The PDK used here is IHP SG13G2 with a modified .lib file: the timing, capacitance and power values were changed, while the .lef, .gds and wire RC files are unchanged. All results below are for the modified .lib, and differ from what the original PDK gives.

File: config.mk
export PLATFORM = ihp-sg13g2
export DESIGN_NAME = pulse_sum_accum
export DESIGN_NICKNAME = d
export VERILOG_FILES = /design/src/rtl/pulse_sum_pkg.sv /design/src/rtl/pulse_avg4.sv /design/src/rtl/pulse_sum_accum.sv
export SDC_FILE = /design/constraint.sdc
export NUM_CORES = 1
export LEC_CHECK = 0
export BUFFER_PORTS_ARGS = -buffer_cell sg13g2_buf_2
export CORE_MARGIN = 22
export CORE_UTILIZATION = 60
export DETAILED_ROUTE_END_ITERATION = 7
export LIB_FILES = /design/modified/sg13g2_stdcell_typ_1p20V_25C.lib
export PLACE_DENSITY_LB_ADDON = 0.15
export SKIP_CTS_REPAIR_TIMING = 1
export SYNTH_ARGS = -nofsm -noshare
export SYNTH_HDL_FRONTEND = slang
export SYNTH_SLANG_ARGS = --single-unit
File: constraint.sdc
create_clock -name clk -period 2.8 [get_ports clk]
set_input_delay 0.28 -clock clk [delete_from_list [all_inputs] [get_ports clk]]
set_output_delay 0.28 -clock clk [all_outputs]
set_load 0.02 [all_outputs]
File: src/rtl/pulse_sum_pkg.sv
`default_nettype none
// ============================================================================
// Module   : pulse_sum_pkg
// Purpose  : Shared types and constants for the pulse-count accumulator.
//            pulse_sum_state_t - accumulator control states
//            AVG_DEPTH         - number of results in the averaging window
//            AVG_SHIFT         - log2(AVG_DEPTH), the divide-by-window shift
// Revision : 1.0 - initial release
// ============================================================================
package pulse_sum_pkg;

    typedef enum logic [1:0] {
        IDLE  = 2'd0,
        ACCUM = 2'd1,
        DONE  = 2'd2
    } pulse_sum_state_t;

    localparam int AVG_DEPTH = 4;
    localparam int AVG_SHIFT = 2;

endpackage
`default_nettype wire

File: src/rtl/pulse_avg4.sv
`default_nettype none
// ============================================================================
// Module   : pulse_avg4
// Purpose  : Running average of the last AVG_DEPTH accepted results.
// Ports    : clk       - clock, rising edge
//            rst_n     - synchronous active-low reset
//            push      - a new result is accepted this cycle
//            din       - the accepted result
//            avg       - registered window sum >> AVG_SHIFT
//            avg_valid - window has been filled once; sticky until reset
// Revision : 1.0 - initial release
// ============================================================================
module pulse_avg4
    import pulse_sum_pkg::*;
#(
    parameter int W = 4
) (
    input  logic         clk,
    input  logic         rst_n,
    input  logic         push,
    input  logic [W-1:0] din,
    output logic [W-1:0] avg,
    output logic         avg_valid
);

    localparam int TOT_W = W + AVG_SHIFT;
    localparam logic [AVG_SHIFT-1:0] c_cnt_full = AVG_SHIFT'(AVG_DEPTH - 1);

    // Only the previous AVG_DEPTH-1 results are stored; the incoming value
    // completes the window, and the oldest entry simply drops out.
    logic [W-1:0]         r_win [AVG_DEPTH-1];
    logic [AVG_SHIFT-1:0] r_cnt;
    logic [W-1:0]         r_avg;
    logic                 r_avg_valid;
    logic [TOT_W-1:0]     w_total;

    always_comb begin
        w_total = TOT_W'(din);
        for (int i = 0; i < AVG_DEPTH - 1; i++) begin
            w_total = w_total + TOT_W'(r_win[i]);
        end
    end

    always_ff @(posedge clk) begin
        if (!rst_n) begin
            for (int i = 0; i < AVG_DEPTH - 1; i++) begin
                r_win[i] <= '0;
            end
            r_cnt       <= '0;
            r_avg       <= '0;
            r_avg_valid <= 1'b0;
        end else if (push) begin
            r_win[0] <= din;
            for (int i = 1; i < AVG_DEPTH - 1; i++) begin
                r_win[i] <= r_win[i-1];
            end
            r_avg <= W'(w_total >> AVG_SHIFT);
            if (r_cnt == c_cnt_full) begin
                r_avg_valid <= 1'b1;
            end else begin
                r_cnt <= r_cnt + AVG_SHIFT'(1);
            end
        end
    end

    assign avg       = r_avg;
    assign avg_valid = r_avg_valid;

endmodule
`default_nettype wire

File: src/rtl/pulse_sum_accum.sv
`default_nettype none
// ============================================================================
// Module   : pulse_sum_accum
// Purpose  : Captures NUM_CH pulse counts in one handshake, adds them one
//            channel per clock, and presents a saturated or wrapped total
//            with an overflow flag.
// Ports    : clk, rst_n          - clock / synchronous active-low reset
//            in_valid, in_ready  - input vector handshake
//            in_data             - channel k at [k*DATA_W +: DATA_W]
//            out_valid,out_ready - result handshake
//            sum, overflow       - result, held until accepted
//            busy                - accumulating or holding a result
//            avg, avg_valid      - (PULSE_SUM_AVG_EN only) 4-result average
// Config   : define PULSE_SUM_AVG_EN to add the averaging window outputs.
// Revision : 1.0 - initial release
// ============================================================================
module pulse_sum_accum
    import pulse_sum_pkg::*;
#(
    parameter int NUM_CH   = 3,
    parameter int DATA_W   = 4,
    parameter int OUT_W    = 4,
    parameter int SATURATE = 1
) (
    input  logic                     clk,
    input  logic                     rst_n,
    input  logic                     in_valid,
    output logic                     in_ready,
    input  logic [NUM_CH*DATA_W-1:0] in_data,
    output logic                     out_valid,
    input  logic                     out_ready,
    output logic [OUT_W-1:0]         sum,
    output logic                     overflow,
    output logic                     busy
`ifdef PULSE_SUM_AVG_EN
    ,
    output logic [OUT_W-1:0]         avg,
    output logic                     avg_valid
`endif
);

    // NUM_CH*(2^DATA_W-1) always fits in DATA_W+clog2(NUM_CH) bits.
    localparam int SUM_W = (NUM_CH > 1) ? DATA_W + $clog2(NUM_CH) : DATA_W;
    localparam int IDX_W = (NUM_CH > 1) ? $clog2(NUM_CH) : 1;
    localparam int EXT_W = (OUT_W > SUM_W) ? OUT_W : SUM_W;
    localparam logic [IDX_W-1:0] c_last_idx = IDX_W'(NUM_CH - 1);

    pulse_sum_state_t          r_state;
    logic [NUM_CH*DATA_W-1:0]  r_chan;
    logic [SUM_W-1:0]          r_acc;
    logic [IDX_W-1:0]          r_idx;
    logic [OUT_W-1:0]          r_sum;
    logic                      r_overflow;
    logic                      r_out_valid;
    logic                      r_busy;

    logic [DATA_W-1:0]         w_chan;
    logic [SUM_W-1:0]          w_acc_next;
    logic [EXT_W-1:0]          w_acc_ext;
    logic                      w_ovf;
    logic [OUT_W-1:0]          w_sum;

    assign w_chan     = r_chan[int'(r_idx) * DATA_W +: DATA_W];
    assign w_acc_next = r_acc + SUM_W'(w_chan);
    assign w_acc_ext  = EXT_W'(w_acc_next);

    // Overflow is any set bit above the output width; when the output is
    // at least as wide as the accumulator it can never happen.
    generate
        if (EXT_W > OUT_W) begin : g_ovf_chk
            assign w_ovf = |w_acc_ext[EXT_W-1:OUT_W];
        end else begin : g_ovf_none
            assign w_ovf = 1'b0;
        end
    endgenerate

    assign w_sum = ((SATURATE != 0) && w_ovf) ? {OUT_W{1'b1}}
                                              : w_acc_ext[OUT_W-1:0];

    always_ff @(posedge clk) begin
        if (!rst_n) begin
            r_state     <= IDLE;
            r_chan      <= '0;
            r_acc       <= '0;
            r_idx       <= '0;
            r_sum       <= '0;
            r_overflow  <= 1'b0;
            r_out_valid <= 1'b0;
            r_busy      <= 1'b0;
        end else begin
            case (r_state)
                IDLE: begin
                    if (in_valid) begin
                        r_chan  <= in_data;
                        r_acc   <= '0;
                        r_idx   <= '0;
                        r_busy  <= 1'b1;
                        r_state <= ACCUM;
                    end
                end
                ACCUM: begin
                    r_acc <= w_acc_next;
                    r_idx <= r_idx + IDX_W'(1);
                    // The edge that adds the final channel also registers
                    // the result, so out_valid rises NUM_CH edges after capture.
                    if (r_idx == c_last_idx) begin
                        r_sum       <= w_sum;
                        r_overflow  <= w_ovf;
                        r_out_valid <= 1'b1;
                        r_state     <= DONE;
                    end
                end
                DONE: begin
                    if (out_ready) begin
                        r_out_valid <= 1'b0;
                        r_busy      <= 1'b0;
                        r_state     <= IDLE;
                    end
                end
                default: begin
                    r_state <= IDLE;
                end
            endcase
        end
    end

    assign in_ready  = (r_state == IDLE);
    assign out_valid = r_out_valid;
    assign sum       = r_sum;
    assign overflow  = r_overflow;
    assign busy      = r_busy;

`ifdef PULSE_SUM_AVG_EN
    pulse_avg4 #(
        .W (OUT_W)
    ) u_avg (
        .clk       (clk),
        .rst_n     (rst_n),
        .push      (r_out_valid && out_ready),
        .din       (r_sum),
        .avg       (avg),
        .avg_valid (avg_valid)
    );
`endif

endmodule
`default_nettype wire

File: ihp-sg13g2_excerpts/config.mk
# From ihp-sg13g2/config.mk (excerpt)
# The design's config.mk overrides what is set with ?=.
export DONT_USE_CELLS += \
sg13g2_lgcp_1 \
sg13g2_sighold \
sg13g2_slgcp_1 \
sg13g2_dfrbp_2
export CORE_MARGIN ?= 17.5
export PLACE_DENSITY ?= 0.65
export MIN_ROUTING_LAYER    ?= Metal2
export MAX_ROUTING_LAYER    ?= Metal5
File: ihp-sg13g2_excerpts/tech.lef
# From ihp-sg13g2/lef/sg13g2_tech.lef (excerpt)
LAYER Metal2
  TYPE ROUTING ;
  DIRECTION VERTICAL ;
  PITCH 0.48 ;
  WIDTH 0.20 ;
END Metal2
LAYER Metal3
  TYPE ROUTING ;
  DIRECTION HORIZONTAL ;
  PITCH 0.42 ;
  WIDTH 0.20 ;
END Metal3
LAYER Metal4
  TYPE ROUTING ;
  DIRECTION VERTICAL ;
  PITCH 0.48 ;
  WIDTH 0.20 ;
END Metal4
LAYER Metal5
  TYPE ROUTING ;
  DIRECTION HORIZONTAL ;
  PITCH 0.42 ;
  WIDTH 0.20 ;
END Metal5
# From ihp-sg13g2/lef/sg13g2_stdcell.lef (excerpt)
SITE CoreSite
  CLASS CORE ;
  SIZE 0.48 BY 3.78 ;
END CoreSite
File: ihp-sg13g2_excerpts/setRC.tcl
# From ihp-sg13g2/setRC.tcl (excerpt)
# kohm/um and pF/um, for estimates until the routed wires are extracted.
set_layer_rc -layer Metal2 -resistance 2.53519E-03 -capacitance 1.69121E-04
set_layer_rc -layer Metal3 -resistance 1.54329E-03 -capacitance 1.82832E-04
set_layer_rc -layer Metal4 -resistance 6.31424E-04 -capacitance 1.66454E-04
set_layer_rc -layer Metal5 -resistance 6.84051E-04 -capacitance 8.57431E-05
set_wire_rc -signal -resistance 2.07259E-03 -capacitance 1.73072E-04
set_wire_rc -clock -resistance 2.48603E-03 -capacitance 1.44812E-04
File: ihp-sg13g2_excerpts/modified/cells.lib
/* modified .lib (not the original values) */
/* Excerpt of the modified library that the flow read. It holds, for a selection of cell families,
   the type with the most total area after synthesis (run 1). It also covers part of the worst setup
   path after layout (run 1). Some of that path's arcs have their delay table, with only the index
   points near the path's slews and loads. Of an arc's conditions, only those that set its delay on
   the path are kept. Further tables are examples, with their first few index points only.
   Everything else is left out. */
/* /design/modified/sg13g2_stdcell_typ_1p20V_25C.lib (modified) */
library (sg13g2_stdcell_typ_1p20V_25C) {
  delay_model : table_lookup;
  capacitive_load_unit (1,pf);
  leakage_power_unit : "1pW";
  time_unit : "1ns";
  voltage_unit : "1V";
  input_threshold_pct_fall : 50;
  input_threshold_pct_rise : 50;
  nom_voltage : 1.2;
  output_threshold_pct_fall : 50;
  output_threshold_pct_rise : 50;
  slew_lower_threshold_pct_fall : 20;
  slew_lower_threshold_pct_rise : 20;
  slew_upper_threshold_pct_fall : 80;
  slew_upper_threshold_pct_rise : 80;
  power_lut_template (POWER_7x7ds1) {
    variable_1 : input_transition_time;
    variable_2 : total_output_net_capacitance;
  }
  lu_table_template (TIMING_DELAY_7x7ds1) {
    variable_1 : input_net_transition;
    variable_2 : total_output_net_capacitance;
  }
  power_lut_template (passive_POWER_7x1ds1) {
    variable_1 : input_transition_time;
  }
  cell (sg13g2_a21oi_1) {
    area : 9.072;
    cell_leakage_power : 153.399;
    pin (Y) {
      direction : "output";
      function : "!((A1*A2)+B1)";
      timing () {
        related_pin : "A2";
        timing_sense : negative_unate;
        timing_type : combinational;
        cell_rise (TIMING_DELAY_7x7ds1) {
          index_1 ("0.0186, 0.0966");
          index_2 ("0.001, 0.0234");
          values ( \
            "0.0313189, 0.106277", \
            "0.047381, 0.125193" \
          );
        }
      }
      internal_power () {
        related_pin : "B1";
        rise_power (POWER_7x7ds1) {
          index_1 ("0.0186, 0.0966, 0.174");
          index_2 ("0.001, 0.0234");
          values ( \
            "0.00138901, 0.00166615", \
            "0.00135219, 0.00151201", \
            "0.00144758, 0.00146459" \
          );
        }
      }
    }
    pin (A1) {
      direction : "input";
      capacitance : 0.0022303;
    }
    pin (A2) {
      direction : "input";
      capacitance : 0.00225662;
    }
    pin (B1) {
      direction : "input";
      capacitance : 0.00212993;
    }
  }
  cell (sg13g2_and2_1) {
    area : 9.072;
    cell_leakage_power : 194.03;
    pin (X) {
      direction : "output";
      function : "(A*B)";
      timing () {
        related_pin : "A";
        timing_sense : positive_unate;
        timing_type : combinational;
        cell_rise (TIMING_DELAY_7x7ds1) {
          index_1 ("0.0186, 0.0966, 0.174");
          index_2 ("0.001, 0.0234");
          values ( \
            "0.0437563, 0.0891541", \
            "0.0650016, 0.111042", \
            "0.0789433, 0.125529" \
          );
        }
      }
    }
    pin (A) {
      direction : "input";
      capacitance : 0.00203405;
    }
    pin (B) {
      direction : "input";
      capacitance : 0.0020289;
    }
  }
  cell (sg13g2_buf_1) {
    area : 7.2576;
    cell_leakage_power : 135.69;
    pin (X) {
      direction : "output";
      function : "A";
      timing () {
        related_pin : "A";
        timing_sense : positive_unate;
        timing_type : combinational;
        cell_rise (TIMING_DELAY_7x7ds1) {
          index_1 ("0.0966, 0.174");
          index_2 ("0.001, 0.0234, 0.039");
          values ( \
            "0.0539333, 0.0969982, 0.125369", \
            "0.0674622, 0.111006, 0.139323" \
          );
        }
      }
    }
    pin (A) {
      direction : "input";
      capacitance : 0.00190125;
    }
  }
  cell (sg13g2_dfrbpq_1) {
    area : 48.9888;
    cell_leakage_power : 663.671;
    pin (Q) {
      direction : "output";
      function : "IQ";
      timing () {
        related_pin : "CLK";
        timing_sense : non_unate;
        timing_type : rising_edge;
        cell_rise (TIMING_DELAY_7x7ds1) {
          index_1 ("0.0186, 0.0966");
          index_2 ("0.0234, 0.039");
          values ( \
            "0.230418, 0.275467", \
            "0.27009, 0.315259" \
          );
        }
      }
    }
    pin (CLK) {
      direction : "input";
      capacitance : 0.00213265;
      internal_power () {
        rise_power (passive_POWER_7x1ds1) {
          index_1 ("0.0186, 0.0966, 0.174");
          values ( \
            "0.00972118, 0.00938124, 0.00940447" \
          );
        }
      }
    }
    pin (D) {
      direction : "input";
      capacitance : 0.00109311;
    }
    pin (RESET_B) {
      direction : "input";
      capacitance : 0.00391673;
    }
    ff (IQ,IQN) {
      clear : "RESET_B'";
      clocked_on : "CLK";
      next_state : "D";
    }
  }
  cell (sg13g2_inv_1) {
    area : 5.4432;
    cell_leakage_power : 136.087;
    pin (Y) {
      direction : "output";
      function : "!(A)";
      timing () {
        related_pin : "A";
        timing_sense : negative_unate;
        timing_type : combinational;
        cell_rise (TIMING_DELAY_7x7ds1) {
          index_1 ("0.0186, 0.0966");
          index_2 ("0.001, 0.0234, 0.039");
          values ( \
            "0.0168631, 0.0696155, 0.105072", \
            "0.0326634, 0.104451, 0.14132" \
          );
        }
      }
    }
    pin (A) {
      direction : "input";
      capacitance : 0.00286745;
    }
  }
  cell (sg13g2_mux2_1) {
    area : 18.144;
    cell_leakage_power : 302.997;
    pin (X) {
      direction : "output";
      function : "(!S*A0)+(S*A1)";
    }
    pin (A0) {
      direction : "input";
      capacitance : 0.00266933;
    }
    pin (A1) {
      direction : "input";
      capacitance : 0.00276923;
    }
    pin (S) {
      direction : "input";
      capacitance : 0.0048483;
    }
  }
  cell (sg13g2_mux2_2) {
    area : 19.9584;
    pin (X) {
      direction : "output";
      function : "(!S*A0)+(S*A1)";
      timing () {
        related_pin : "S";
        timing_sense : negative_unate;
        timing_type : combinational;
        when : "(A0 * !A1)";
        cell_fall (TIMING_DELAY_7x7ds1) {
          index_1 ("0.0186, 0.0966");
          index_2 ("0.001, 0.0468");
          values ( \
            "0.0991752, 0.147903", \
            "0.119857, 0.168741" \
          );
        }
      }
    }
    pin (A0) {
      direction : "input";
      capacitance : 0.0026612;
    }
    pin (A1) {
      direction : "input";
      capacitance : 0.00276026;
    }
    pin (S) {
      direction : "input";
      capacitance : 0.00484049;
    }
  }
  cell (sg13g2_nand2_1) {
    area : 7.2576;
    cell_leakage_power : 163.304;
    pin (Y) {
      direction : "output";
      function : "!(A*B)";
      timing () {
        related_pin : "A";
        timing_sense : negative_unate;
        timing_type : combinational;
        cell_rise (TIMING_DELAY_7x7ds1) {
          index_1 ("0.0186, 0.0966");
          index_2 ("0.001, 0.0234");
          values ( \
            "0.0143123, 0.054722", \
            "0.0275345, 0.0815932" \
          );
        }
      }
      internal_power () {
        related_pin : "B";
        rise_power (POWER_7x7ds1) {
          index_1 ("0.0186, 0.0966");
          index_2 ("0.001, 0.0234");
          values ( \
            "0.00180306, 0.00193944", \
            "0.00166205, 0.00181361" \
          );
        }
      }
    }
    pin (A) {
      direction : "input";
      capacitance : 0.00288593;
    }
    pin (B) {
      direction : "input";
      capacitance : 0.00297812;
    }
  }
  cell (sg13g2_nor2_1) {
    area : 7.2576;
    cell_leakage_power : 95.362;
    pin (Y) {
      direction : "output";
      function : "!(A+B)";
    }
    pin (A) {
      direction : "input";
      capacitance : 0.00297987;
    }
    pin (B) {
      direction : "input";
      capacitance : 0.00286068;
    }
  }
  cell (sg13g2_nor2_2) {
    area : 10.8864;
    pin (Y) {
      direction : "output";
      function : "!(A+B)";
      timing () {
        related_pin : "A";
        timing_sense : negative_unate;
        timing_type : combinational;
        cell_fall (TIMING_DELAY_7x7ds1) {
          index_1 ("0.0186, 0.0966, 0.174");
          index_2 ("0.001, 0.0234");
          values ( \
            "0.0224626, 0.0482761", \
            "0.0464454, 0.0873677", \
            "0.0599345, 0.113799" \
          );
        }
      }
    }
    pin (A) {
      direction : "input";
      capacitance : 0.00568725;
    }
    pin (B) {
      direction : "input";
      capacitance : 0.00549223;
    }
  }
  cell (sg13g2_nor2b_2) {
    area : 12.7008;
    pin (Y) {
      direction : "output";
      function : "!(A+!B_N)";
      timing () {
        related_pin : "A";
        timing_sense : negative_unate;
        timing_type : combinational;
        cell_fall (TIMING_DELAY_7x7ds1) {
          index_1 ("0.0186, 0.0966, 0.174");
          index_2 ("0.001, 0.0468");
          values ( \
            "0.0190496, 0.0724013", \
            "0.0373307, 0.116291", \
            "0.0469502, 0.149297" \
          );
        }
      }
    }
    pin (A) {
      direction : "input";
      capacitance : 0.00555822;
    }
    pin (B_N) {
      direction : "input";
      capacitance : 0.00262686;
    }
  }
  cell (sg13g2_o21ai_1) {
    area : 9.072;
    cell_leakage_power : 153.234;
    pin (Y) {
      direction : "output";
      function : "!((A1+A2)*B1)";
      timing () {
        related_pin : "A1";
        timing_sense : negative_unate;
        timing_type : combinational;
        cell_rise (TIMING_DELAY_7x7ds1) {
          index_1 ("0.0186, 0.0966, 0.174");
          index_2 ("0.001, 0.0234");
          values ( \
            "0.0387681, 0.129704", \
            "0.055302, 0.148499", \
            "0.0660527, 0.164584" \
          );
        }
      }
    }
    pin (A1) {
      direction : "input";
      capacitance : 0.00316926;
    }
    pin (A2) {
      direction : "input";
      capacitance : 0.00314016;
    }
    pin (B1) {
      direction : "input";
      capacitance : 0.00301705;
    }
  }
  cell (sg13g2_or3_1) {
    area : 12.7008;
    cell_leakage_power : 196.296;
    pin (X) {
      direction : "output";
      function : "(A+B+C)";
      timing () {
        related_pin : "C";
        timing_sense : positive_unate;
        timing_type : combinational;
        cell_fall (TIMING_DELAY_7x7ds1) {
          index_1 ("0.0186, 0.0966");
          index_2 ("0.001, 0.0234");
          values ( \
            "0.0653312, 0.108669", \
            "0.0819569, 0.125672" \
          );
        }
      }
    }
    pin (A) {
      direction : "input";
      capacitance : 0.00181596;
    }
    pin (B) {
      direction : "input";
      capacitance : 0.00176934;
    }
    pin (C) {
      direction : "input";
      capacitance : 0.00168216;
    }
  }
  cell (sg13g2_tiehi) {
    area : 7.2576;
    cell_leakage_power : 85.3572;
    pin (L_HI) {
      direction : "output";
      function : "1";
    }
  }
  cell (sg13g2_xnor2_1) {
    area : 14.5152;
    cell_leakage_power : 391.482;
    pin (Y) {
      direction : "output";
      function : "!(A^B)";
      timing () {
        related_pin : "A";
        timing_sense : non_unate;
        timing_type : combinational;
        cell_rise (TIMING_DELAY_7x7ds1) {
          index_1 ("0.0186, 0.0966");
          index_2 ("0.001, 0.0234, 0.039");
          values ( \
            "0.0337256, 0.115577, 0.171335", \
            "0.0508014, 0.135521, 0.191505" \
          );
        }
      }
    }
    pin (A) {
      direction : "input";
      capacitance : 0.00522826;
    }
    pin (B) {
      direction : "input";
      capacitance : 0.00473213;
    }
  }
}
Results with the modified .lib:
* Word level (Yosys, flattened, before mapping)
Index checks and enable logic that the tools add are counted.
Word-level totals: input port bits 16, register bits 29, output and inout port bits 8, word-level logic and storage cells 42
Cells by class: muxes and demuxes 14, add/subtract/negate cells 2, shifts and indexed selects 1, reductions and logical operators 11, eq/ne operators 6
Operators by type and width (count):
- $pmux W6 S2 | 1
- $shiftx A12 B5 Y4 | 1
- $reduce_and A3 Y1 | 3
- $mux W2 | 4
- $add A6 B4 Y6 | 1
- $mux W6 | 1
- $ne A2 B2 Y1 const B | 3
- $pmux W2 S3 | 1
- $reduce_and A2 Y1 | 3
- $reduce_bool A2 Y1 | 3
- $eq A2 B2 Y1 const B | 2
- $mux W4 | 1
- $pmux W1 S2 | 2
- $pmux W2 S2 | 1
- $mux W1 | 3
- $add A2 B1 Y2 const B | 1
- $eq A2 B1 Y1 const B | 1
- $logic_not A2 Y1 | 1
- $reduce_or A2 Y1 | 1

* Longest topological paths before layout
Gate-level depths: netlist (run 1).
word-level depth 4, gate-level depth with buffers 8, mapped depth without buffers 7

* Worst setup path after synthesis (run 1)
Ideal clock, no wire load.
path kind register -> register, from register r_idx[0], to register r_overflow (netlist: overflow), buffers on the path 1, stages on the path, launching flop included 9, setup time 122 ps, arrival time 799 ps, slack 1879 ps, period minus slack after synthesis 921 ps, required time 2678 ps, cells stage by stage dfrbpq_1 > buf_8 > mux2_1 > mux2_2 > nor2_1 > nor2_1 > a21oi_2 > mux2_2 > nor2_2
Between the ends: word-level cells in the longest chain between the ends 3, elaborated cells on any way between the ends 5, classes of those cells 1 x add/sub; 1 x eq/ne; 1 x shift; 2 x reduce/logical
RTL lines:
- start: declaration | line pulse_sum_accum.sv:51 | logic [IDX_W-1:0] r_idx;
- start signal: assignment | line pulse_sum_accum.sv:103 | r_idx <= r_idx + IDX_W'(1);
- $shiftx A12 B5 Y4 | line pulse_sum_accum.sv:63 | assign w_chan = r_chan[int'(r_idx) * DATA_W +: DATA_W];
- $add A6 B4 Y6 | line pulse_sum_accum.sv:64 | assign w_acc_next = r_acc + SUM_W'(w_chan);
- $reduce_or A2 Y1 | line pulse_sum_accum.sv:71 | assign w_ovf = |w_acc_ext[EXT_W-1:OUT_W];
- end signal: assignment | line pulse_sum_accum.sv:108 | r_overflow <= w_ovf;
- end: declaration | line pulse_sum_accum.sv:53 | logic r_overflow;
Parallel ways exist; a longest one is shown, timed or not. A chain may end at the register's enable or synchronous reset.

* Worst setup path in the final report (run 1)
from register r_idx[0], to register r_sum[1] (netlist: sum[1])
Between the ends: word-level cells in the longest chain between the ends 4, elaborated cells on any way between the ends 6, classes of those cells 1 x add/sub; 1 x eq/ne; 1 x shift; 1 x mux; 2 x reduce/logical
RTL lines:
- $shiftx A12 B5 Y4 | line pulse_sum_accum.sv:63
- $add A6 B4 Y6 | line pulse_sum_accum.sv:64
- $reduce_or A2 Y1 | line pulse_sum_accum.sv:71
- $mux W4 | line pulse_sum_accum.sv:77 | assign w_sum = ((SATURATE != 0) && w_ovf) ? {OUT_W{1'b1}}
- end signal: assignment | line pulse_sum_accum.sv:107 | r_sum <= w_sum;
- end: declaration | line pulse_sum_accum.sv:52 | logic [OUT_W-1:0] r_sum;
Parallel ways exist; a longest one is shown, timed or not.

* Cells and area after synthesis (run 1), for the excerpt's cell types
Cells by type:
- dfrbpq_1 | count 29, total area 1420.7 µm²
- a21oi_1 | count 24, total area 217.7 µm²
- nand2_1 | count 25, total area 181.4 µm²
- o21ai_1 | count 17, total area 154.2 µm²
- mux2_1 | count 4, total area 72.6 µm²
- nor2_1 | count 9, total area 65.3 µm²
- mux2_2 | count 3, total area 59.9 µm²
- buf_1 | count 8, total area 58.1 µm²
- xnor2_1 | count 3, total area 43.5 µm²
- and2_1 | count 4, total area 36.3 µm²
- inv_1 | count 6, total area 32.7 µm²
- nor2_2 | count 3, total area 32.7 µm²
- nor2b_2 | count 2, total area 25.4 µm²
- or3_1 | count 1, total area 12.7 µm²
- tiehi | count 1, total area 7.3 µm²
- types not in the excerpt (14) | count 46, total area 520.6 µm²
- total | count 185, total area 2941.0 µm²

* Worst setup path after layout (run 1), arc by arc
Loads are pin plus wire capacitance. Wire resistance can move a delay away from a plain table lookup.
Launch: path kind register -> register, clock arrival at the launching flip-flop 0.1248 ns
Arc by arc:
- dfrbpq_1 | timing arc CLK -> Q, edge in and out rise -> rise, input wire delay 0.0000 ns, input transition 0.0208 ns, fanout 6, output load 0.0318 pF, arc delay 0.2556 ns
- buf_1 | timing arc A -> X, edge in and out rise -> rise, input wire delay 0.0003 ns, input transition 0.1399 ns, fanout 7, output load 0.0310 pF, arc delay 0.1184 ns
- nor2b_2 | timing arc A -> Y, edge in and out rise -> fall, input wire delay 0.0003 ns, input transition 0.0861 ns, fanout 5, output load 0.0194 pF, arc delay 0.0651 ns
- a22oi_1 | timing arc A2 -> Y, edge in and out fall -> rise, input wire delay 0.0002 ns, input transition 0.0470 ns, fanout 2, output load 0.0145 pF, arc delay 0.0865 ns
- nor2_2 | timing arc A -> Y, edge in and out rise -> fall, input wire delay 0.0001 ns, input transition 0.0878 ns, fanout 4, output load 0.0195 pF, arc delay 0.0760 ns
- or3_1 | timing arc C -> X, edge in and out fall -> fall, input wire delay 0.0002 ns, input transition 0.0510 ns, fanout 1, output load 0.0061 pF, arc delay 0.0822 ns
- a21oi_2 | timing arc A1 -> Y, edge in and out fall -> rise, input wire delay 0.0000 ns, input transition 0.0245 ns, fanout 5, output load 0.0238 pF, arc delay 0.0639 ns
- mux2_2 | timing arc S -> X, edge in and out rise -> fall, input wire delay 0.0003 ns, input transition 0.0692 ns, fanout 5, output load 0.0213 pF, arc delay 0.1341 ns
- a21oi_1 | timing arc A2 -> Y, edge in and out fall -> rise, input wire delay 0.0002 ns, input transition 0.0391 ns, fanout 1, output load 0.0049 pF, arc delay 0.0487 ns
At the end point: arrival time 1.0570 ns, required time 2.8011 ns, slack 1.7441 ns

Results with the modified .lib:
==> results of run 1 <==
[per-layer routing]
metal   track usage, %  part of all wire, %
Metal3            9.37                   39
Metal4           0.192                  2.9
Metal2            17.5                   58
Metal5               0                    0
[final timing paths]
kind | endpoint | cells after the start
worst min register to register | r_chan[2] | 2
worst max-delay path | sum[1] | 8
worst max register to register | sum[1] | 8
worst min-delay path | r_chan[2] | 2
[synth_stat cells, drive strengths merged]
cell type  instances
a221oi             1
o21ai             17
nor3               4
or2                1
a22oi              3
nor2              12
inv                6
xnor2              3
nand2             25
and3               2
buf               10
tiehi              1
nor4               2
dfrbpq            29
nand3b             2
a21oi             25
mux2               7
xor2               2
nand3             16
nand2b             4
or3                1
and2               4
nor2b              8
[flip-flops by register name (all words and copies together), names as in the netlist]
signal     count
r_state        2
r_chan        12
r_acc          6
out_valid      1
r_idx          2
sum            4
busy           1
overflow       1
[where the power goes]
| part | switching, mW | internal [mW] |
|---|---|---|
| registers | 0.00876 | 0.513 |
| logic | 0.0433 | 0.0261 |
| clock network | 0.0851 | 0.132 |
| total | 0.137 | 0.672 |
[cells by family after synthesis]
group	after synthesis
DFF	29
xor gates and xnor gates	5
other	1
and+or+nand+nor	81
muxes	7
buffers and inverters	16
AOI/OAI and AO/OA	46
[critical path, stage by stage, from the launching register on]
cell and delay (ns):
dfrbpq_1 0.26, buf_1 0.12, nor2b_2 0.07, a22oi_1 0.09, nor2_2 0.08, or3_1 0.08
a21oi_2 0.06, mux2_2 0.13, a21oi_1 0.05
[metrics by stage]
step | power (mW) | area [µm²] | setup WS (ns) | utilization (%)
after global placement | 0.590 | 3320 | 1.82 | 70.1
after detailed placement | 0.593 | 3320 | 1.78 | 70.1
final | 0.809 | 3480 | 1.74 | 73.4
after floorplan | 0.570 | 3140 | 1.88 | -
after global routing | 0.846 | 3480 | 1.68 | 73.4
after CTS | 0.814 | 3480 | 1.76 | 73.4
[final cells by class]
cell class,count,area (µm²)
tie,29,210
sequential,29,1420
fill,233,1260
clock buffer,12,158
timing repair buffer,33,281
inverter,6,32.7
multi-input combinational,139,1380
==> impl_metrics.env, run 1 <==
export IMPL_core_mm2=0.00474
export IMPL_cts_buffers=9
export IMPL_grt_pass1_wl_mm=8.92
export IMPL_dieArea_mm2=0.0130
export IMPL_finalSetupViolCount=0
export IMPL_vias_per_cell=5.64
export IMPL_synth_seq_cells=29
export IMPL_metal2_length_mm=3.09
export IMPL_crit_arrival_ns=1.06
export IMPL_cap_violations=0
export IMPL_fp_dieH_um=114
export IMPL_nets=263
export IMPL_max_vdd_ir_drop_uv=4530
export IMPL_p_leak_nw=135
export IMPL_grt_max_degree=9
export IMPL_fmax_mhz=947
export IMPL_yosysSeqAreaShare_pct=48.3
export IMPL_synth_comb_area_leader="simple AND/OR/NAND/NOR gates"
export IMPL_ys_top_cells_by_area="dfrbpq_1 48%, a21oi_1 7.4%, nand2_1 6.2%"
export IMPL_grt_overflow_total=0
export IMPL_synth_top_area_share_pct=48.3
export IMPL_synth_top_cell_by_area="dfrbpq_1"
export IMPL_dr_total_vias=1399
export IMPL_whs_ns=0.261
export IMPL_finClkSkew_ns=0.00159
export IMPL_io_pins=24
export IMPL_yosys_warnings=1
export IMPL_synthMuxAreaShare_pct=4.50
export IMPL_first_global_vias=1478
export IMPL_ff2ff_setup_slack_ns=1.74
export IMPL_synth_simple_gate_area_share_pct=25.0
export IMPL_tap_cells=0
export IMPL_cellPowerDensity_mw_per_mm2=233
export IMPL_required_ns=2.80
export IMPL_final_cells=248
export IMPL_routed_wl_mm=5.33
export IMPL_routedWlPerCell_um=21.5
export IMPL_critical_path_class="reg -> reg"
export IMPL_relSlewSlack_pct=89.0
export IMPL_placedCellCount=236
export IMPL_ctsLongestPathBuffers=2
export IMPL_timing_final_crit_period_ns=1.06
export IMPL_portBuffers=23
export IMPL_drv_slew=0
export IMPL_drtPass1Iterations=4
export IMPL_routabilityCongestion=0.496
export IMPL_start_util_pct=62.1
export IMPL_drv_fanout=0
export IMPL_drt_iter0_drc=62
export IMPL_cts_sinks=29
export IMPL_synthXorXnorAreaFrac_pct=2.47
export IMPL_synth_compound_area_share_pct=14.7
export IMPL_synth_cell_types=29
export IMPL_rsz0062_at_grt="no"
export IMPL_critPathLaunch="r_idx[0]"
export IMPL_die_w_um=114
export IMPL_root_buffer="buf_4"
export IMPL_holdCritStartpoint="r_chan[2]"
export IMPL_ant_nets=0
export IMPL_syn_to_final_growth_pct=18.3
export IMPL_hold_class="reg -> reg"
export IMPL_antenna_found_initial=0
export IMPL_outcome="complete, no violations"
export IMPL_place_hpwl_mm=4.13
export IMPL_syn_avg_cell_area_um2=15.9
export IMPL_diodes=0
export IMPL_clk_latency_ns=0.13
export IMPL_fin_crit_sh_pct=37.7
export IMPL_layout_cells_most_common_list="29 x dfrbpq_1, 29 x tiehi, 26 x buf_2"
export IMPL_row_count=18
export IMPL_fin_tns_setup_ns=0
export IMPL_timing_rr_start="r_idx[0]"
export IMPL_metal3_length_mm=2.08
export IMPL_drc_errors=0
export IMPL_endpoint_kind="flop"
export IMPL_hold_viol=0
export IMPL_grt_use_total_pct=6.48
export IMPL_tightest_slew_ns=0.275
export IMPL_clk_pin_slew_worst_paths_ns=0.02
export IMPL_tritoncts="built"
export IMPL_wl_metal4_um=157
export IMPL_cp_max_fo=7
export IMPL_synth_area_mm2=0.00294
export IMPL_drive_gt1_share_pct=19.0
export IMPL_cts_max_level=3
export IMPL_start_kind="flop"
export IMPL_syn_inst=185
Power figures use the tool's default switching activity.
==> run 2: changes to the inputs <==
Settings changed: ABC_AREA set to 1, CORE_UTILIZATION 60 to 51.
Clock period 2.8 ns to 0.9 ns, I/O delays scaled along.
Results with the modified .lib:
==> run 2 against run 1 <==
- the flow now finishes with violations (negative setup slack)
- flip-flop and latch count unchanged
- combinational power increased to 3.6 times the previous value
- die area grew 7.2%
- utilization shrank 7.9 points
- register-to-register slack worse by 1.8 ns
- sequential power rose to 3.1 times the previous value
- wire length shrank 5.5%
- via count shrank 4.5%
- global-route usage shrank 1.2 points
- synthesized cell count shrank 0.54%
- first-iteration DRC count up 9.7%
- sequential share of layout area about the same
- largest power group unchanged
==> impl_metrics.env, run 2 <==
export IMPL_yosys_warnings=1
export IMPL_syn_to_final_growth_pct=24.5
export IMPL_grt_overflow_total=0
export IMPL_top_register="r_chan"
export IMPL_synth_top_area_share_pct=50.8
export IMPL_ant_nets=0
export IMPL_timing_final_crit_period_ns=0.910
export IMPL_finalSetupViolCount=2
export IMPL_endpoint_kind="flop"
export IMPL_syn_avg_cell_area_um2=15.2
export IMPL_max_vdd_ir_drop_uv=4710
export IMPL_drtPass1Iterations=4
export IMPL_row_count=19
export IMPL_cts_max_level=3
export IMPL_tap_cells=0
export IMPL_drv_fanout=0
export IMPL_hold_class="in -> reg"
export IMPL_drive_gt1_share_pct=24.7
export IMPL_setup_ws_ns=-0.0103
export IMPL_tightest_slew_ns=0.246
export IMPL_required_ns=0.91
export IMPL_timing_rr_start="r_idx[0]"
export IMPL_antenna_found_initial=0
export IMPL_vias_per_cell=5.16
export IMPL_synth_area_mm2=0.00280
export IMPL_hold_viol=0
export IMPL_ff_latch_area_mm2=0.00142
export IMPL_routedWlPerCell_um=19.4
export IMPL_reg2reg_depth=14
export IMPL_outcome="complete, but fails checks"
export IMPL_yosysMostFrequentCell="nand2_1"
export IMPL_largest_reg_flops=12
export IMPL_synth_common_cells="32 x nand2_1, 30 x a21oi_1, 29 x dfrbpq_1, 25 x inv_1, 21 x o21ai_1"
export IMPL_violations="negative setup slack"
export IMPL_routabilityCongestion=0.497
export IMPL_synth_seq_cells=29
export IMPL_cap_violations=0
export IMPL_final_common_cell="tiehi"
export IMPL_die_w_um=118
export IMPL_diodes=0
export IMPL_synthFlopType="dfrbpq_1"
export IMPL_clk_latency_ns=0.13
export IMPL_postLayoutCellArea_mm2=0.00348
export IMPL_drc_errors=0
export IMPL_place_area_mm2=0.00322
export IMPL_finish_utilization_pct=65.6
export IMPL_multi_input_area_mm2=0.00113
export IMPL_clk_pin_slew_worst_paths_ns=0.02
export IMPL_whs_ns=0.0864
export IMPL_crit_arrival_ns=0.92
export IMPL_grt_use_total_pct=5.33
export IMPL_finalPower_mw=2.59
export IMPL_yosysSeqAreaShare_pct=50.8
export IMPL_fmax_mhz=1100
export IMPL_ys_top_cells_by_area="dfrbpq_1 51%, a21oi_1 9.7%, nand2_1 8.3%"
export IMPL_finClkSkew_ns=0.00241
export IMPL_grt_max_degree=9
export IMPL_n_fill_cell=291
export IMPL_dieArea_mm2=0.0139
export IMPL_drt_iter0_drc=68
export IMPL_syn_inst=184
export IMPL_fin_crit_sh_pct=101
export IMPL_rsz0062_at_grt="yes"
export IMPL_fp_dieH_um=118
export IMPL_grt_pass1_wl_mm=7.92
export IMPL_drv_slew=0
export IMPL_core_mm2=0.00531
export IMPL_dr_total_vias=1336
export IMPL_synth_top_cell_by_area="dfrbpq_1"
export IMPL_metal2_length_mm=2.70
export IMPL_layout_cells_most_common_list="29 x tiehi, 28 x nand2_1, 28 x dfrbpq_1"
export IMPL_relSlewSlack_pct=90.2
export IMPL_p_leak_nw=186
export IMPL_portBuffers=23
export IMPL_place_hpwl_mm=3.78
export IMPL_io_pins=24
export IMPL_ctsLongestPathBuffers=2
export IMPL_nets=274
export IMPL_hold_depth=3
export IMPL_cp_max_fo=6
export IMPL_tritoncts="built"
export IMPL_root_buffer="buf_4"
export IMPL_start_kind="flop"
export IMPL_cts_sinks=29
export IMPL_routed_wl_mm=5.03
export IMPL_holdCritStartpoint="rst_n"
export IMPL_cts_buffers=9
export IMPL_critical_path_class="reg -> reg"
export IMPL_pre_cts_ws_ns=-0.0201
export IMPL_synth_cell_types=23
export IMPL_wl_metal4_um=138
export IMPL_first_global_vias=1392
export IMPL_start_util_pct=52.7
export IMPL_metal3_length_mm=2.19
export IMPL_critPathLaunch="r_idx[0]"
export IMPL_cellPowerDensity_mw_per_mm2=743
[run 2: area by class of cell]
cell class | instances | area share, %
multi-input combinational | 118 | 32.6
sequential | 29 | 40.9
inverter | 29 | 5.32
timing repair buffer | 42 | 10.6
clock buffer | 12 | 4.54
tie | 29 | 6.05
[run 2: cell families after synthesis]
logic type             synth area share, %
flip-flops                            50.8
buffers and inverters                 9.60
other                                0.260
XOR/XNOR                              3.11
AO/OA/AOI/OAI                         21.5
AND/OR/NAND/NOR                       14.7
[run 2: where the power goes]
| part | switching, mW | internal (mW) | total, mW |
|---|---|---|---|
| logic | 0.159 | 0.0942 | 0.253 |
| clock network | 0.280 | 0.412 | 0.692 |
| registers | 0.0265 | 1.61 | 1.64 |
[run 2: critical path, cell delays in order, from the launching register on]
cell and delay (ns):
dfrbpq_1 0.18, buf_8 0.06, inv_8 0.02, nand2_2 0.04, inv_4 0.03, nand2_2 0.03, a21oi_2 0.05, a21oi_2 0.04
o21ai_1 0.08, a21oi_2 0.04, o21ai_1 0.08, nand2_1 0.05, nand2_2 0.03, nand2_2 0.03, a21oi_2 0.03
[run 2: per-stage QoR]
stage	std cells	setup TNS (ns)
after global placement	241	0
after CTS	253	-0.139
after global routing	259	-0.398
after floorplan	212	0
final	259	-0.0189
after detailed placement	241	-0.0761
[run 2: path summary, 6_finish.rpt]
| check | endpoint | slack, ns |
|---|---|---|
| worst min register to register | r_chan[11] | 0.27 |
| worst max register to register | overflow | -0.01 |
| worst min-delay path | r_chan[7] | 0.09 |
| worst max-delay path | overflow | -0.01 |
[run 2: layer usage]
metal	up-vias	part of all wire [%]	track usage (%)
Metal5	-	0	0
Metal4	0	2.7	0
Metal3	17	44	8.75
Metal2	586	54	13.1
Metal1	733	-	-
==> run 3: changes to the inputs <==
Settings changed: PLACE_DENSITY set to 0.78, PLACE_DENSITY_LB_ADDON 0.15 to unset.
Results with the modified .lib:
==> run 3 against run 2 <==
- cell area is 0.83% lower
- worst hold slack worse by 0.0030 ns
- largest cell class unchanged
- the flow still finishes with violations (negative setup slack)
- first-iteration DRC count is 46% lower
- highest routed layer unchanged
- critical endpoint is now sum[0]
- wire length is 7.4% lower
==> impl_metrics.env, run 3 (same netlist as run 2, synthesis figures left out) <==
export IMPL_outcome="complete, but fails checks"
export IMPL_violations="negative setup slack"
export IMPL_fp_dieH_um=118
export IMPL_relSlewSlack_pct=90.7
export IMPL_rsz0062_at_grt="yes"
export IMPL_p_leak_nw=189
export IMPL_top_register="r_chan"
export IMPL_hold_depth=3
export IMPL_finalSetupViolCount=1
export IMPL_final_common_cell="nand2_1"
export IMPL_hold_class="in -> reg"
export IMPL_cts_sinks=29
export IMPL_io_pins=24
export IMPL_routabilityCongestion=0.505
export IMPL_required_ns=0.91
export IMPL_root_buffer="buf_4"
export IMPL_cap_violations=0
export IMPL_drtPass1Iterations=4
export IMPL_routedWlPerCell_um=18.2
export IMPL_timing_final_crit_period_ns=0.903
export IMPL_cts_max_level=3
export IMPL_ff2ff_setup_slack_ns=-0.003
export IMPL_multi_input_area_mm2=0.00112
export IMPL_grt_pass1_wl_mm=7.74
export IMPL_tightest_slew_ns=0.233
export IMPL_drc_errors=0
export IMPL_diodes=0
export IMPL_antenna_found_initial=0
export IMPL_grt_use_total_pct=5.19
export IMPL_holdCritStartpoint="rst_n"
export IMPL_timing_rr_start="r_idx[0]"
export IMPL_n_fill_cell=296
export IMPL_endpoint_kind="flop"
export IMPL_finClkSkew_ns=0.00316
export IMPL_fin_crit_sh_pct=100
export IMPL_cp_max_fo=4
export IMPL_max_vdd_ir_drop_uv=16900
export IMPL_clk_pin_slew_worst_paths_ns=0.02
export IMPL_dr_total_vias=1286
export IMPL_layout_cells_most_common_list="30 x nand2_1, 29 x tiehi, 28 x a21oi_1"
export IMPL_tap_cells=0
export IMPL_row_count=19
export IMPL_ff_latch_area_mm2=0.00142
export IMPL_largest_reg_flops=12
export IMPL_finalPower_mw=2.57
export IMPL_cts_buffers=9
export IMPL_fin_tns_setup_ns=-0.00272
export IMPL_grt_overflow_total=0
export IMPL_metal2_length_mm=2.52
export IMPL_drive_gt1_share_pct=24.2
export IMPL_dieArea_mm2=0.0139
export IMPL_pre_cts_ws_ns=0.00355
export IMPL_drv_slew=0
export IMPL_hold_path_endpoint="r_chan[11]"
export IMPL_first_global_vias=1355
export IMPL_metal3_length_mm=2.07
export IMPL_die_w_um=118
export IMPL_critical_path_class="reg -> reg"
export IMPL_cellPowerDensity_mw_per_mm2=744
export IMPL_start_util_pct=52.7
export IMPL_setup_ws_ns=-0.00272
export IMPL_ctsLongestPathBuffers=2
export IMPL_syn_to_final_growth_pct=23.4
export IMPL_hold_viol=0
export IMPL_ant_nets=0
export IMPL_grt_max_degree=9
export IMPL_tritoncts="built"
export IMPL_reg2reg_depth=12
export IMPL_start_kind="flop"
export IMPL_crit_arrival_ns=0.91
export IMPL_drt_iter0_drc=37
export IMPL_routed_wl_mm=4.66
export IMPL_nets=271
export IMPL_rr_endpoint="sum[0]"
export IMPL_clk_latency_ns=0.13
export IMPL_vias_per_cell=5.02
export IMPL_fmax_mhz=1110
export IMPL_core_mm2=0.00531
export IMPL_wl_metal4_um=70
export IMPL_portBuffers=23
export IMPL_drv_fanout=0
export IMPL_place_hpwl_mm=3.74
run 3: stage by stage:
step	cell area, µm²	util (%)	hold slack [ns]	cells
global route	3450	65.0	0.0736	256
CTS	3390	63.8	0.0760	255
detailed placement	3230	60.9	0.214	243
floorplan	3000	-	0.178	212
finish	3450	65.0	0.0833	256
global placement	3230	60.9	0.213	243
run 3: layout make-up:
cell class | count | area share, %
clock buffers | 12 | 4.57
inverters | 29 | 5.26
tie cells | 29 | 6.10
flip-flops and latches | 29 | 41.3
multi-input cells | 118 | 32.4
repair buffers | 39 | 10.4
run 3: worst max-delay path by stage:
stage               startpoint      to  depth (start not counted)
finish                r_idx[0]  sum[0]                         12
detailed placement    r_idx[0]  sum[3]                         13
floorplan             r_idx[0]  sum[1]                         13
global route          r_idx[0]  sum[0]                         14
global placement      r_idx[0]  sum[3]                         12
CTS                   r_idx[0]  sum[0]                         12
run 3: routing by layer:
metal   track usage [%]  vias up  share of wire (%)
Metal5                0        -                  0
Metal3             8.26       10                 44
Metal2             13.1      549                 54
Metal4                0        0                1.5
Metal1                -      727                  -
run 3: worst max-delay path, stage by stage (launching register included):
cell and delay [ns]:
dfrbpq_2 0.20, buf_8 0.06, o21ai_1 0.07, nand2_1 0.04, a21oi_1 0.05, a21oi_2 0.02, o21ai_1 0.09, a21oi_2 0.05
o21ai_1 0.07, nand2_1 0.05, nand2_2 0.03, nand2_2 0.04, a21oi_2 0.03
run 3: power by group:
part | internal [mW] | total, mW | switching [mW]
registers | 1.61 | 1.64 | 0.0274
clock network | 0.412 | 0.679 | 0.267
logic | 0.0969 | 0.247 | 0.150
total | 2.12 | 2.57 | 0.445
